**src/rtl/srt_div_arbiter_pkg.sv**
```systemverilog
// Shared types and FP32 constants for the two-port SRT divider arbiter.
package srt_div_pkg;

  typedef enum logic [2:0] {
    ST_IDLE,
    ST_LOAD,
    ST_ITER,
    ST_BYPASS,
    ST_RESP
  } state_e;

  localparam int N_ITER_DEF = 13;

  localparam logic [31:0] FP_NAN      = 32'h7FC0_0000;
  localparam logic [31:0] FP_POS_INF  = 32'h7F80_0000;
  localparam logic [31:0] FP_NEG_INF  = 32'hFF80_0000;
  localparam logic [31:0] FP_POS_ZERO = 32'h0000_0000;
  localparam logic [31:0] FP_NEG_ZERO = 32'h8000_0000;

  function automatic logic [31:0] signed_inf(input logic sign);
    return sign ? FP_NEG_INF : FP_POS_INF;
  endfunction

  function automatic logic [31:0] signed_zero(input logic sign);
    return sign ? FP_NEG_ZERO : FP_POS_ZERO;
  endfunction

endpackage

```
**src/rtl/srt_div_arbiter_if.sv**
```systemverilog
// Requester, response and divider-core signals of the divider arbiter.
interface srt_div_arbiter_if #(
  parameter int TAG_W = 2
);
  logic             in0_valid;
  logic             in0_ready;
  logic [31:0]      in0_dividend;
  logic [31:0]      in0_divisor;
  logic [TAG_W-1:0] in0_tag;
  logic             in1_valid;
  logic             in1_ready;
  logic [31:0]      in1_dividend;
  logic [31:0]      in1_divisor;
  logic [TAG_W-1:0] in1_tag;
  logic             core_load;
  logic             core_iter_en;
  logic [31:0]      core_dividend;
  logic [31:0]      core_divisor;
  logic [31:0]      core_quotient;
  logic             resp_valid;
  logic             resp_ready;
  logic [31:0]      resp_quotient;
  logic             resp_port;
  logic [TAG_W-1:0] resp_tag;

  // Environment side: requesters, response consumer and the shared core.
  modport master (
    output in0_valid, in0_dividend, in0_divisor, in0_tag,
    output in1_valid, in1_dividend, in1_divisor, in1_tag,
    input  in0_ready, in1_ready,
    input  core_load, core_iter_en, core_dividend, core_divisor,
    output core_quotient,
    input  resp_valid, resp_quotient, resp_port, resp_tag,
    output resp_ready
  );

  // Arbiter side.
  modport slave (
    input  in0_valid, in0_dividend, in0_divisor, in0_tag,
    input  in1_valid, in1_dividend, in1_divisor, in1_tag,
    output in0_ready, in1_ready,
    output core_load, core_iter_en, core_dividend, core_divisor,
    input  core_quotient,
    output resp_valid, resp_quotient, resp_port, resp_tag,
    input  resp_ready
  );
endinterface

```
**src/rtl/srt_div_arbiter_special.sv**
```systemverilog
// Combinational FP32 special-case classifier: flags operand pairs whose
// quotient is fixed (NaN, infinity, zero) and produces that quotient.
module srt_div_special
  import srt_div_pkg::*;
(
  input  logic [31:0] dividend,
  input  logic [31:0] divisor,
  output logic        special,
  output logic [31:0] result
);
  logic a_exp_max, b_exp_max, a_man_zero, b_man_zero;
  logic a_zero, a_inf, a_nan, b_zero, b_inf, b_nan, sign;

  assign a_exp_max  = &dividend[30:23];
  assign b_exp_max  = &divisor[30:23];
  assign a_man_zero = ~|dividend[22:0];
  assign b_man_zero = ~|divisor[22:0];
  assign a_zero     = ~|dividend[30:0];
  assign b_zero     = ~|divisor[30:0];
  assign a_inf      = a_exp_max && a_man_zero;
  assign b_inf      = b_exp_max && b_man_zero;
  assign a_nan      = a_exp_max && !a_man_zero;
  assign b_nan      = b_exp_max && !b_man_zero;
  assign sign       = dividend[31] ^ divisor[31];

  // Priority decode: invalid operations first, then infinities, then zeros.
  always_comb begin
    special = 1'b1;
    result  = FP_NAN;
    if (a_nan || b_nan || (a_zero && b_zero) || (a_inf && b_inf)) begin
      result = FP_NAN;
    end else if (b_zero || a_inf) begin
      result = signed_inf(sign);
    end else if (a_zero || b_inf) begin
      result = signed_zero(sign);
    end else begin
      special = 1'b0;
    end
  end
endmodule

```
**src/rtl/srt_div_arbiter.sv**
```systemverilog
// Two-requester round-robin front end for a shared radix-4 SRT divider core.
// Special operands bypass the core; one operation is in flight at a time.
module srt_div_arbiter
  import srt_div_pkg::*;
#(
  parameter int N_ITER = N_ITER_DEF,
  parameter int TAG_W  = 2
) (
  input  logic             clk,
  input  logic             rst,
  srt_div_arbiter_if.slave bus
);
  localparam logic [3:0] LAST_ITER = 4'(N_ITER - 1);

  state_e           state_q, state_d;
  logic             ptr_q, ptr_d;
  logic [3:0]       cnt_q, cnt_d;
  logic [31:0]      dividend_q, dividend_d;
  logic [31:0]      divisor_q, divisor_d;
  logic [31:0]      quot_q, quot_d;
  logic [TAG_W-1:0] tag_q, tag_d;
  logic             port_q, port_d;

  logic        grant, idle, accept;
  logic [31:0] cls_dividend, cls_divisor, special_result;
  logic        special;
  logic        core_load, core_iter_en, resp_valid;

  // A lone requester wins outright; contention is settled by the pointer.
  always_comb begin
    grant = ptr_q;
    if (bus.in0_valid && !bus.in1_valid) begin
      grant = 1'b0;
    end else if (!bus.in0_valid && bus.in1_valid) begin
      grant = 1'b1;
    end
  end

  assign idle          = rst && (state_q == ST_IDLE);
  assign bus.in0_ready = idle && !grant;
  assign bus.in1_ready = idle && grant;
  assign accept        = (bus.in0_ready && bus.in0_valid) || (bus.in1_ready && bus.in1_valid);

  // The classifier sees the incoming operands while idle (to pick the path)
  // and the latched operands afterwards (to produce the bypass result).
  always_comb begin
    cls_dividend = dividend_q;
    cls_divisor  = divisor_q;
    if (state_q == ST_IDLE) begin
      cls_dividend = grant ? bus.in1_dividend : bus.in0_dividend;
      cls_divisor  = grant ? bus.in1_divisor  : bus.in0_divisor;
    end
  end

  srt_div_special u_special (
    .dividend (cls_dividend),
    .divisor  (cls_divisor),
    .special  (special),
    .result   (special_result)
  );

  // Next-state and output decode for the operation sequencer.
  always_comb begin
    state_d      = state_q;
    ptr_d        = ptr_q;
    cnt_d        = cnt_q;
    dividend_d   = dividend_q;
    divisor_d    = divisor_q;
    quot_d       = quot_q;
    tag_d        = tag_q;
    port_d       = port_q;
    core_load    = 1'b0;
    core_iter_en = 1'b0;
    resp_valid   = 1'b0;
    case (state_q)
      ST_IDLE: begin
        if (accept) begin
          dividend_d = cls_dividend;
          divisor_d  = cls_divisor;
          tag_d      = grant ? bus.in1_tag : bus.in0_tag;
          port_d     = grant;
          ptr_d      = !grant;
          state_d    = special ? ST_BYPASS : ST_LOAD;
        end
      end
      ST_LOAD: begin
        core_load = 1'b1;
        cnt_d     = '0;
        state_d   = ST_ITER;
      end
      ST_ITER: begin
        core_iter_en = 1'b1;
        cnt_d        = cnt_q + 4'd1;
        if (cnt_q == LAST_ITER) begin
          quot_d  = bus.core_quotient;
          state_d = ST_RESP;
        end
      end
      ST_BYPASS: begin
        quot_d  = special_result;
        state_d = ST_RESP;
      end
      ST_RESP: begin
        resp_valid = 1'b1;
        if (bus.resp_ready) begin
          state_d = ST_IDLE;
        end
      end
      default: state_d = ST_IDLE;
    endcase
  end

  // State and datapath registers; reset abandons any operation in flight.
  always_ff @(posedge clk or negedge rst) begin
    if (!rst) begin
      state_q    <= ST_IDLE;
      ptr_q      <= 1'b0;
      cnt_q      <= '0;
      dividend_q <= '0;
      divisor_q  <= '0;
      quot_q     <= '0;
      tag_q      <= '0;
      port_q     <= 1'b0;
    end else begin
      state_q    <= state_d;
      ptr_q      <= ptr_d;
      cnt_q      <= cnt_d;
      dividend_q <= dividend_d;
      divisor_q  <= divisor_d;
      quot_q     <= quot_d;
      tag_q      <= tag_d;
      port_q     <= port_d;
    end
  end

  assign bus.core_load     = core_load;
  assign bus.core_iter_en  = core_iter_en;
  assign bus.core_dividend = dividend_q;
  assign bus.core_divisor  = divisor_q;
  assign bus.resp_valid    = resp_valid;
  assign bus.resp_quotient = quot_q;
  assign bus.resp_port     = port_q;
  assign bus.resp_tag      = tag_q;
endmodule

```
**src/flat_wrapper.sv**
```systemverilog
// flat-port wrapper written by rule: the top's interface ports become plain ports
module srt_div_arbiter_flat import srt_div_pkg::*;
#(
  parameter int N_ITER = N_ITER_DEF,
  parameter int TAG_W  = 2
)
  (clk, rst, bus_in0_valid, bus_in0_dividend, bus_in0_divisor, bus_in0_tag, bus_in1_valid, bus_in1_dividend, bus_in1_divisor, bus_in1_tag, bus_in0_ready, bus_in1_ready, bus_core_load, bus_core_iter_en, bus_core_dividend, bus_core_divisor, bus_core_quotient, bus_resp_valid, bus_resp_quotient, bus_resp_port, bus_resp_tag, bus_resp_ready);
  srt_div_arbiter_if #(.TAG_W(TAG_W)) bus_i ();
  input  logic clk;
  input  logic rst;
  input wire logic [$bits(bus_i.in0_valid)-1:0] bus_in0_valid;
  input wire logic [$bits(bus_i.in0_dividend)-1:0] bus_in0_dividend;
  input wire logic [$bits(bus_i.in0_divisor)-1:0] bus_in0_divisor;
  input wire logic [$bits(bus_i.in0_tag)-1:0] bus_in0_tag;
  input wire logic [$bits(bus_i.in1_valid)-1:0] bus_in1_valid;
  input wire logic [$bits(bus_i.in1_dividend)-1:0] bus_in1_dividend;
  input wire logic [$bits(bus_i.in1_divisor)-1:0] bus_in1_divisor;
  input wire logic [$bits(bus_i.in1_tag)-1:0] bus_in1_tag;
  output wire logic [$bits(bus_i.in0_ready)-1:0] bus_in0_ready;
  output wire logic [$bits(bus_i.in1_ready)-1:0] bus_in1_ready;
  output wire logic [$bits(bus_i.core_load)-1:0] bus_core_load;
  output wire logic [$bits(bus_i.core_iter_en)-1:0] bus_core_iter_en;
  output wire logic [$bits(bus_i.core_dividend)-1:0] bus_core_dividend;
  output wire logic [$bits(bus_i.core_divisor)-1:0] bus_core_divisor;
  input wire logic [$bits(bus_i.core_quotient)-1:0] bus_core_quotient;
  output wire logic [$bits(bus_i.resp_valid)-1:0] bus_resp_valid;
  output wire logic [$bits(bus_i.resp_quotient)-1:0] bus_resp_quotient;
  output wire logic [$bits(bus_i.resp_port)-1:0] bus_resp_port;
  output wire logic [$bits(bus_i.resp_tag)-1:0] bus_resp_tag;
  input wire logic [$bits(bus_i.resp_ready)-1:0] bus_resp_ready;
  assign bus_i.in0_valid = bus_in0_valid;
  assign bus_i.in0_dividend = bus_in0_dividend;
  assign bus_i.in0_divisor = bus_in0_divisor;
  assign bus_i.in0_tag = bus_in0_tag;
  assign bus_i.in1_valid = bus_in1_valid;
  assign bus_i.in1_dividend = bus_in1_dividend;
  assign bus_i.in1_divisor = bus_in1_divisor;
  assign bus_i.in1_tag = bus_in1_tag;
  assign bus_in0_ready = bus_i.in0_ready;
  assign bus_in1_ready = bus_i.in1_ready;
  assign bus_core_load = bus_i.core_load;
  assign bus_core_iter_en = bus_i.core_iter_en;
  assign bus_core_dividend = bus_i.core_dividend;
  assign bus_core_divisor = bus_i.core_divisor;
  assign bus_i.core_quotient = bus_core_quotient;
  assign bus_resp_valid = bus_i.resp_valid;
  assign bus_resp_quotient = bus_i.resp_quotient;
  assign bus_resp_port = bus_i.resp_port;
  assign bus_resp_tag = bus_i.resp_tag;
  assign bus_i.resp_ready = bus_resp_ready;
  srt_div_arbiter #(.N_ITER(N_ITER), .TAG_W(TAG_W)) u_core (.clk(clk), .rst(rst), .bus(bus_i));
endmodule
```
**config.mk**
```make
export PLATFORM = asap7
export DESIGN_NAME = srt_div_arbiter_flat
export DESIGN_NICKNAME = d
export VERILOG_FILES = /design/src/rtl/srt_div_arbiter_pkg.sv /design/src/rtl/srt_div_arbiter_if.sv /design/src/rtl/srt_div_arbiter_special.sv /design/src/rtl/srt_div_arbiter.sv /design/src/flat_wrapper.sv
export SDC_FILE = /design/constraint.sdc
export NUM_CORES = 1
export LEC_CHECK = 0
export BUFFER_PORTS_ARGS = -buffer_cell BUFx3_ASAP7_75t_R
export CAP_MARGIN = 20
export CORE_UTILIZATION = 52
export CORNER = BC
export DETAILED_ROUTE_END_ITERATION = 6
export HOLD_SLACK_MARGIN = 15.0
export PLACE_DENSITY = 0.84
export SYNTH_ARGS = -nofsm -noshare
export SYNTH_HDL_FRONTEND = slang
export SYNTH_SLANG_ARGS = --single-unit
```
**constraint.sdc**
```tcl
# times in ps, capacitances in fF
create_clock -name clk -period 430 [get_ports clk]
set_input_delay 86 -clock clk [delete_from_list [all_inputs] [get_ports clk]]
set_output_delay 86 -clock clk [all_outputs]
set_load 0.5 [all_outputs]
```
==> flow_metrics.py, run 1 <==
metrics = {
    "synth": {
        "synth_ff_type": "DFFASRHQNx1",
        "yosysWarningCount": 1,
        "ys_async_sr_fraction_pct": 100,
        "synth_area_um2": 97.7,
        "synth_area_per_cell_um2": 0.128,
        "synth_cells": 765,
        "synthXorXnorAreaFrac_pct": 0,
        "ys_ff_latch": 107,
        "synth_compound_area_share_pct": 20.2,
        "synth_fa_ha_area_share_pct": 0.268,
        "yosys.area_share.simple_pct": 28.3,
        "yosysSeqAreaShare_pct": 41.5,
        "synth_area_leaders": "DFFASRHQNx1 (41%), OR3x1 (11%), AO21x1 (6.6%)",
        "yosys.area.top_type_share_pct": 41.5,
        "synth_comb_area_leader": "simple AND/OR/NAND/NOR gates",
        "synth_area_leader_cell": "DFFASRHQNx1",
        "ys_types": 33,
    },
    "clock_network": {
        "insertion_delay_ps": 51,
        "ctsRootBufferMaster": "BUFx4",
        "postCtsSetupRepairBufs": 0,
        "h-tree-depth": 3,
        "cts_num_sinks": 107,
        "cts.hold.buffers_added": 0,
        "clk_pin_slew_ps": 25,
        "clock_path_buffers": 2,
        "cts_tree": "done",
        "cts_resized": 0,
        "numCtsBuffers": 9,
    },
    "worst_setup_path": {
        "ff2ff_setup_slack_ps": 60,
        "crit_start": "u_core.state_q[1]$_DFFE_PN0P_",
        "crit_arrival_ps": 406,
        "r2r_cells": 10,
        "crit_path_max_fanout": 27,
        "end_kind": "flop",
        "worstReg2RegEnd": "u_core.bus.resp_quotient[24]$_DFFE_PN0P_",
        "crit_type": "flop to flop",
        "r2r_start": "u_core.state_q[1]$_DFFE_PN0P_",
        "cp-start-kind": "flop",
        "cp.required_ps": 467,
    },
    "route": {
        "wl_m4_um": 350,
        "drt-pass1-iter-count": 4,
        "drt-m2-wl_um": 882,
        "vias": 8788,
        "drtIter0Drc": 236,
        "drt_drc_violations_left": 0,
        "via_per_inst": 7.20,
        "antenna_left": 0,
        "drt_wl_total_um": 2590,
        "wl_per_cell_um": 2.12,
        "routed-wl-m3_um": 1210,
    },
    "global_route": {
        "grt_pass1_vias": 8156,
        "grt_max_degree": 107,
        "grt_overflow": 0,
        "grt_pass1_wl_um": 4010,
        "grtUsageTotal_pct": 12.6,
    },
    "cells_and_area": {
        "final_common_cell": "BUFx3",
        "final_cell_count_no_fill": 1221,
        "drive_above_1_share_pct": 41.0,
        "n_antenna_cell": 0,
        "final_cell_mix": "BUFx3 (282), OR3x1 (119), INVx1 (118)",
        "area_growth_pct": 32.0,
        "final_nets": 1285,
        "final_util_pct": 70.0,
    },
    "floorplan": {
        "die_h_um": 15.7,
        "die_w_um": 15.7,
        "num_rows": 50,
        "io_pins": 273,
        "initial_core_util_pct": 53.0,
        "coreArea_um2": 184,
        "die_area_um2": 247,
    },
    "timing": {
        "fin_worst_skew_ps": 3.95,
        "post-route-period-util_pct": 86.0,
        "whs_ps": 23.4,
        "final_max_slew_viol_count": 0,
        "relSlewSlack_pct": 40.4,
        "finalSetupViolCount": 0,
        "tightest_slew_ps": 191,
        "fin_crit_ps": 370,
        "timing_hold_violations_final": 0,
        "rsz0062_at_grt": "false",
        "fmax_ghz": 2.70,
        "setup_tns_ps": 0,
    },
    "pwr": {
        "max-vdd-ir-drop_uv": 4860,
        "powerDensity_nw_per_um2": 18300,
        "p_leak_nw": 73.3,
    },
    "run": {
        "cap_violations": 0,
    },
    "placed_design": {
        "gp_congestion": 0.583,
        "portBuffers": 272,
        "dp_cells": 1205,
        "dp_hpwl_um": 2000,
    },
    "min_path": {
        "hp-class": "input port to async pin",
    },
    "outcome": {
        "status": "finished, final reports clean",
    },
}
## state kept, by name, indices dropped and copies added, names as in the netlist
name                      flops
u_core.bus.resp_quotient     32
u_core.cnt_q                  4
u_core.bus.core_divisor      32
u_core.ptr_q                  1
u_core.bus.resp_port          1
u_core.bus.core_dividend     32
u_core.state_q                3
u_core.bus.resp_tag           2
## how the worst max path moves through the flow
stage | slack (ps) | endpoint
final | 60 | u_core.bus.resp_quotient[24]$_DFFE_PN0P_
after global routing | 54 | u_core.bus.resp_quotient[24]$_DFFE_PN0P_
after CTS | 67 | u_core.bus.resp_quotient[24]$_DFFE_PN0P_
after detailed placement | 38 | u_core.bus.resp_quotient[24]$_DFFE_PN0P_
after global placement | 43 | u_core.bus.resp_quotient[28]$_DFFE_PN0P_
after floorplan | 84 | u_core.bus.resp_quotient[23]$_DFFE_PN0P_
## where the power goes
part           internal, mW  switching (mW)  leakage [nW]
logic                 0.821           0.751          59.9
registers             0.523          0.0527          12.1
clock network        0.0666           0.144          1.33
## final cells by class
class	count	area, um2
clock buffer	9	0.919
clock inverter	7	1.39
fill	1043	55.4
inverter	119	5.22
multi-input combinational	483	47.6
sequential	107	40.6
tap	100	2.92
tie	107	4.68
timing repair buffer	289	25.7
## cells by family after synthesis
family,after synthesis
AOI/OAI and AO/OA,174
adders and majority gates,2
buffers and inverters,174
DFF,107
other,1
and+or+nand+nor,307
## per-stage QoR
stage	setup slack, ps	power, mW	cell area (um2)
finish	60.3	2.36	129
global route	53.7	2.44	129
CTS	67.3	2.35	129
detailed placement	38.3	2.15	127
global placement	42.6	2.13	127
floorplan	83.7	1.81	102
## critical path, stage by stage (launching register included)
cell and delay [ps]:
DFFASRHQNx1 59, NAND2x1 11, OR2x2 46, BUFx6f 32, OR3x1 24, AO33x2 29
OR5x1 42, OR4x1 28, OA211x2 30, AO31x2 25, AOI22x1 15
## Yosys cell counts (10+ instances only)
| master | count |
|---|---|
| NOR2x1 | 12 |
| DFFASRHQNx1 | 107 |
| OA211x2 | 21 |
| AND4x1 | 22 |
| AO33x2 | 19 |
| INVx1 | 119 |
| OA21x2 | 10 |
| OR3x1 | 119 |
| BUFx2 | 44 |
| AND2x2 | 51 |
| OR2x2 | 45 |
| AND3x1 | 24 |
| NAND2x1 | 18 |
| AO21x1 | 74 |
| AO22x1 | 22 |
## metal layers
metal	GRT usage, %	vias to the layer above	part of all wire [%]
M5	4.42	0	5.8
M4	4.92	168	14
M1	-	3247	-
M7	0	-	0
M6	0	0	0
M3	24.4	752	47
M2	28.2	4621	34
No activity file was read; power rests on OpenSTA's default activity.
==> run 2: changes to the inputs <==
- CORE_UTILIZATION: 52 -> 53
- GPL_TIMING_DRIVEN: not set -> 0
- PLACE_DENSITY: 0.84 -> 0.94
- SYNTH_HIERARCHICAL: not set -> 1
- SYNTH_MINIMUM_KEEP_SIZE: not set -> 0
==> run 2 against run 1 <==
Compared with the run above:
- highest routed layer unchanged
- synthesized area grew 9.7%
- combinational power increased by 8%
- first-iteration DRC count fell by 10%
- clock power is 8% higher
- via count is 3.9% higher
- critical endpoint is now u_core/bus.resp_quotient[27]$_DFFE_PN0P_
- critical path type unchanged
- utilization grew 1.6 points
==> flow_metrics.py, run 2 <==
metrics = {
    "route": {
        "via_per_inst": 6.43,
        "wl_per_cell_um": 1.90,
        "antenna_left": 0,
        "drt-m2-wl_um": 914,
        "routed-wl-m3_um": 1270,
        "vias": 9127,
        "drt_drc_violations_left": 0,
        "drt-pass1-iter-count": 4,
        "drtIter0Drc": 212,
        "wl_m4_um": 369,
        "drt_wl_total_um": 2700,
    },
    "min_path": {
        "hp-class": "input port to async pin",
    },
    "placed_design": {
        "dp_cells": 1403,
        "portBuffers": 272,
        "pre_cts_ws_ps": -13.1,
        "gp_congestion": 0.558,
        "dp_hpwl_um": 2170,
    },
    "worst_setup_path": {
        "cp-start-kind": "flop",
        "end_kind": "flop",
        "r2r_start": "u_core/ptr_q$_DFFE_PN0P_",
        "cp.required_ps": 467,
        "worstReg2RegEnd": "u_core/bus.resp_quotient[27]$_DFFE_PN0P_",
        "r2r_cells": 15,
        "crit_path_max_fanout": 10,
        "crit_type": "flop to flop",
        "crit_arrival_ps": 438,
        "ff2ff_setup_slack_ps": 29,
    },
    "synth": {
        "synth.most_common_cell": "AO21x1",
        "synth_area_per_cell_um2": 0.119,
        "synth_area_leader_cell": "DFFASRHQNx1",
        "synth_area_leaders": "DFFASRHQNx1 (38%), AO21x1 (14%), AND2x2 (13%)",
        "yosys.area.top_type_share_pct": 37.8,
        "yosysSeqAreaShare_pct": 37.8,
        "synth_cells": 898,
        "ys_ff_latch": 107,
        "synthTopCellsByCount": "AO21x1 (166), AND2x2 (165), DFFASRHQNx1 (107), INVx1 (107), OA21x2 (101)",
        "synth_ff_type": "DFFASRHQNx1",
        "yosysWarningCount": 34,
        "ys_types": 36,
        "ys_async_sr_fraction_pct": 100,
        "synth_area_um2": 107,
    },
    "cells_and_area": {
        "final_util_pct": 71.5,
        "n_antenna_cell": 0,
        "fillers": 1051,
        "multi_input_area_um2": 54.8,
        "final_nets": 1479,
        "final_common_cell": "BUFx3",
        "ff_latch_area_um2": 40.6,
        "drive_above_1_share_pct": 55.0,
        "final_cell_count_no_fill": 1419,
        "final_cell_mix": "BUFx3 (288), AO21x1 (166), AND2x2 (165)",
        "area_growth_pct": 32.5,
    },
    "pwr": {
        "powerDensity_nw_per_um2": 18600,
        "fin_total_pwr_mw": 2.64,
        "comb_power_share_pct": 64.3,
        "p_sw_share_pct": 34.2,
        "p_switching_mw": 0.902,
        "max-vdd-ir-drop_uv": 5090,
        "seq_power_share_pct": 27.1,
        "p_int_mw": 1.74,
        "p_leak_nw": 85.4,
        "power_frac_clock_pct": 8.6,
    },
    "global_route": {
        "grt_max_degree": 59,
        "grt_pass1_wl_um": 4210,
        "grtUsageTotal_pct": 12.3,
        "grt_pass1_vias": 8766,
        "grt_overflow": 0,
    },
    "clock_network": {
        "insertion_delay_ps": 51,
        "h-tree-depth": 3,
        "cts.hold.buffers_added": 0,
        "clk_pin_slew_ps": 25,
        "clock_path_buffers": 2,
        "ctsRootBufferMaster": "BUFx4",
        "cts_num_sinks": 107,
        "cts_resized": 0,
        "numCtsBuffers": 9,
        "cts_tree": "done",
        "postCtsSetupRepairBufs": 0,
    },
    "timing": {
        "fin_worst_skew_ps": 4.62,
        "tightest_slew_ps": 89.4,
        "final_max_slew_viol_count": 0,
        "rsz0062_at_grt": "false",
        "timing_hold_violations_final": 0,
        "post-route-period-util_pct": 93.3,
        "fmax_ghz": 2.49,
        "relSlewSlack_pct": 72.1,
        "finalSetupViolCount": 0,
        "setup_slack_ps": 29.0,
        "whs_ps": 22.5,
        "fin_crit_ps": 401,
    },
    "outcome": {
        "status": "finished, final reports clean",
    },
    "floorplan": {
        "num_rows": 52,
        "io_pins": 273,
        "die_w_um": 16.2,
        "initial_core_util_pct": 54.0,
        "coreArea_um2": 199,
        "die_area_um2": 263,
        "die_h_um": 16.2,
    },
    "run": {
        "cap_violations": 0,
    },
}
run 2: changes by cell type after synthesis, sizes merged, moves of 21 or more:
| cell | before | now |
|---|---|---|
| AND2 | 51 | 165 |
| AO21 | 74 | 166 |
| AO22 | 22 | 1 |
| BUF | 55 | 85 |
| NAND2 | 18 | 40 |
| OA21 | 10 | 101 |
| OR2 | 45 | 66 |
| OR3 | 119 | 4 |
run 2: through the flow:
| stage | setup TNS (ps) | cell area (um2) |
|---|---|---|
| after floorplan | 0 | 113 |
| after global placement | -80.4 | 140 |
| after detailed placement | -85.3 | 140 |
| after CTS | 0 | 142 |
| after global routing | 0 | 142 |
| final | 0 | 142 |
run 2: layout make-up:
cell class / instances / area share, %
repair buffers: 274 / 17.2
clock inverters: 3 / 0.154
multi-input cells: 593 / 38.5
inverters: 111 / 3.46
tie cells: 129 / 3.97
well taps: 104 / 2.13
clock buffers: 13 / 1.15
flip-flops and latches: 107 / 28.5
plain buffers: 85 / 4.84
run 2: logic make-up (layout without fill, tap and decap cells):
group / Yosys count / after routing / share of synthesized area, %
other cells: 2 / 129 / 0.0816
compound gates: 278 / 278 / 24.6
xor+xnor: 1 / 1 / 0.150
fa+ha+maj: 2 / 2 / 0.245
simple gates: 312 / 312 / 26.1
buf+inv: 196 / 486 / 11.0
flops: 107 / 107 / 37.8
run 2: power groups by stage:
| stage | Clock [mW] | Combinational (mW) | Sequential (mW) |
|---|---|---|---|
| 6_report | 0.227 | 1.70 | 0.716 |
| 5_1_grt | 0.238 | 1.76 | 0.724 |
| 4_1_cts | 0.227 | 1.70 | 0.715 |
| 3_5_place_dp | 0 | 1.69 | 0.727 |
| 3_3_place_gp | 0 | 1.67 | 0.725 |
| 2_1_floorplan | 0 | 1.25 | 0.716 |
run 2: routing by layer:
metal | share of wire [%] | track usage (%)
M2 | 34 | 26.9
M3 | 47 | 24.2
M4 | 14 | 5.36
M5 | 5.2 | 4.14
M6 | 0 | 0
M7 | 0 | 0
run 2: worst max-delay path by stage:
stage | end | depth (start not counted) | slack [ps] | from
2_1_floorplan | u_core/bus.resp_quotient[24]$_DFFE_PN0P_ | 16 | 32 | bus_in1_valid
3_3_place_gp | u_core/bus.resp_quotient[25]$_DFFE_PN0P_ | 16 | -12 | bus_in0_valid
3_5_place_dp | u_core/bus.resp_quotient[28]$_DFFE_PN0P_ | 16 | -13 | bus_in0_valid
4_1_cts | u_core/bus.resp_quotient[28]$_DFFE_PN0P_ | 15 | 29 | u_core/ptr_q$_DFFE_PN0P_
5_1_grt | u_core/bus.resp_quotient[28]$_DFFE_PN0P_ | 15 | 15 | u_core/ptr_q$_DFFE_PN0P_
6_report | u_core/bus.resp_quotient[27]$_DFFE_PN0P_ | 15 | 29 | u_core/ptr_q$_DFFE_PN0P_
run 2: worst max-delay path, stage by stage (launching register included):
cell         delay, ps
DFFASRHQNx1         58
MAJx2               28
BUFx3               20
BUFx3               23
AND2x2              17
AO21x1              18
OA21x2              18
OR4x1               26
OR5x1               34
OR3x1               28
OR3x1               24
AOI22x1             17
OR2x2               26
BUFx2               16
AO21x1              13
OA21x2              15
==> run 3: changes to the inputs <==
- CORE_ASPECT_RATIO: not set -> 0.8
- clock period: 430 -> 440 ps (I/O delays scaled with it)
==> run 3 against run 2 <==
Compared with the run above:
- via count is 0.78% higher
- power down 2.5%
- wire length grew 0.52%
- hold slack improved by 5.0 ps
- design area is 0.28% lower
- largest power group unchanged
- largest cell class unchanged
- clock skew down 0.38 ps
- critical endpoint is now u_core/bus.resp_quotient[26]$_DFFE_PN0P_
- sequential share of layout area rose by 0.079 points
- combinational power decreased by 2%
- clock power decreased by 6%
- first-iteration DRC count fell by 22%
- non-clock buffer count unchanged
==> flow_metrics.py, run 3 (synthesized netlist as in run 2, its figures left out) <==
metrics = {
    "outcome": {
        "status": "finished, final reports clean",
    },
    "timing": {
        "tightest_slew_ps": 100,
        "fin_crit_ps": 399,
        "fin_worst_skew_ps": 4.24,
        "setup_slack_ps": 41.0,
        "timing_hold_violations_final": 0,
        "fmax_ghz": 2.51,
        "whs_ps": 27.6,
        "post-route-period-util_pct": 90.7,
        "final_max_slew_viol_count": 0,
        "rsz0062_at_grt": "false",
        "relSlewSlack_pct": 68.6,
        "finalSetupViolCount": 0,
    },
    "placed_design": {
        "gp_congestion": 0.569,
        "portBuffers": 272,
        "dp_cells": 1391,
        "pre_cts_ws_ps": -1.40,
        "dp_hpwl_um": 2210,
    },
    "clock_network": {
        "clock_path_buffers": 2,
        "numCtsBuffers": 9,
        "ctsRootBufferMaster": "BUFx4",
        "cts_tree": "done",
        "insertion_delay_ps": 51,
        "cts_resized": 0,
        "h-tree-depth": 3,
        "cts.hold.buffers_added": 0,
        "cts_num_sinks": 107,
        "clk_pin_slew_ps": 23,
        "postCtsSetupRepairBufs": 0,
    },
    "floorplan": {
        "coreArea_um2": 197,
        "die_area_um2": 264,
        "die_w_um": 17.9,
        "initial_core_util_pct": 54.4,
        "io_pins": 273,
        "num_rows": 46,
        "die_h_um": 14.7,
    },
    "worst_setup_path": {
        "cp.required_ps": 477,
        "cp-start-kind": "flop",
        "crit_type": "flop to flop",
        "crit_arrival_ps": 436,
        "end_kind": "flop",
        "r2r_cells": 15,
        "crit_path_max_fanout": 10,
    },
    "route": {
        "antenna_left": 0,
        "drtIter0Drc": 165,
        "wl_per_cell_um": 1.93,
        "vias": 9198,
        "drt_drc_violations_left": 0,
        "via_per_inst": 6.54,
        "drt_wl_total_um": 2710,
        "drt-pass1-iter-count": 4,
    },
    "pwr": {
        "max-vdd-ir-drop_uv": 6280,
        "powerDensity_nw_per_um2": 18200,
        "p_leak_nw": 85.3,
    },
    "cells_and_area": {
        "final_cell_count_no_fill": 1407,
        "fillers": 1061,
        "n_antenna_cell": 0,
        "area_growth_pct": 32.2,
        "drive_above_1_share_pct": 55.0,
        "final_common_cell": "BUFx3",
        "final_cell_mix": "BUFx3 (288), AO21x1 (166), AND2x2 (165)",
        "final_nets": 1479,
    },
    "min_path": {
        "hp-class": "input port to async pin",
    },
    "global_route": {
        "grt_pass1_wl_um": 4230,
        "grt_overflow": 0,
        "grt_pass1_vias": 8643,
        "grt_max_degree": 56,
        "grtUsageTotal_pct": 12.4,
    },
    "run": {
        "cap_violations": 0,
    },
}
==> run 3: cell count changes in the layout (fill, tap and decap cells not counted) <==
cell,delta
BUFx8,+1
BUFx12,-1
INVx3,-1
INVx4,+1
==> run 3: area by class of cell <==
cell class | count | area (um2) | area share (%)
timing repair buffer | 274 | 24.4 | 17.2
multi-input combinational | 593 | 54.8 | 38.7
sequential | 107 | 40.6 | 28.6
clock inverter | 3 | 0.233 | 0.165
inverter | 111 | 4.91 | 3.47
tie | 129 | 5.64 | 3.98
clock buffer | 13 | 1.57 | 1.11
buffer | 85 | 6.88 | 4.86
tap | 92 | 2.68 | 1.89
==> run 3: final timing paths <==
check	start	endpoint	slack, ps
worst max-delay path	u_core/ptr_q$_DFFE_PN0P_	u_core/bus.resp_quotient[26]$_DFFE_PN0P_	41
worst min-delay path	rst	u_core/bus.core_dividend[22]$_DFFE_PN0P_	28
worst max register to register	u_core/ptr_q$_DFFE_PN0P_	u_core/bus.resp_quotient[26]$_DFFE_PN0P_	41
worst min register to register	u_core/bus.resp_port$_DFFE_PN0P_	u_core/bus.resp_port$_DFFE_PN0P_	41
max in group asynchronous	rst	u_core/bus.resp_tag[0]$_DFFE_PN0P_	316
min in group clk	u_core/bus.resp_port$_DFFE_PN0P_	u_core/bus.resp_port$_DFFE_PN0P_	41
==> run 3: through the flow <==
stage,instance area [um2],util [%],TNS [ps],power [mW]
after floorplan,113,-,0,1.92
after global placement,139,70.6,-1.63,2.34
after detailed placement,140,70.9,-7.26,2.36
after CTS,142,71.9,0,2.57
after global routing,142,71.9,0,2.66
final,142,71.9,0,2.57
==> run 3: critical path, stage by stage (launching register included) <==
cell,delay (ps)
DFFASRHQNx1,57
MAJx2,28
BUFx3,21
BUFx3,22
AND2x2,17
AO21x1,18
OA21x2,18
OR4x1,25
OR5x1,33
OR3x1,29
OR3x1,25
AOI22x1,16
OR2x2,26
BUFx2,16
AO21x1,13
OA21x2,15
==> run 3: power breakdown <==
group          total, mW  switching, mW  internal (mW)
combinational       1.66          0.668          0.991
sequential         0.700         0.0907          0.609
clock              0.213          0.122         0.0916
total               2.57          0.880           1.69
==> run 3: metal layers <==
layer,wire length (um),global-route usage [%],vias up
M6,0,0,0
M5,122,3.43,0
M3,1240,24.1,771
M4,447,6.26,144
M2,900,27.4,4730
M1,-,-,3553
M7,0,0,-
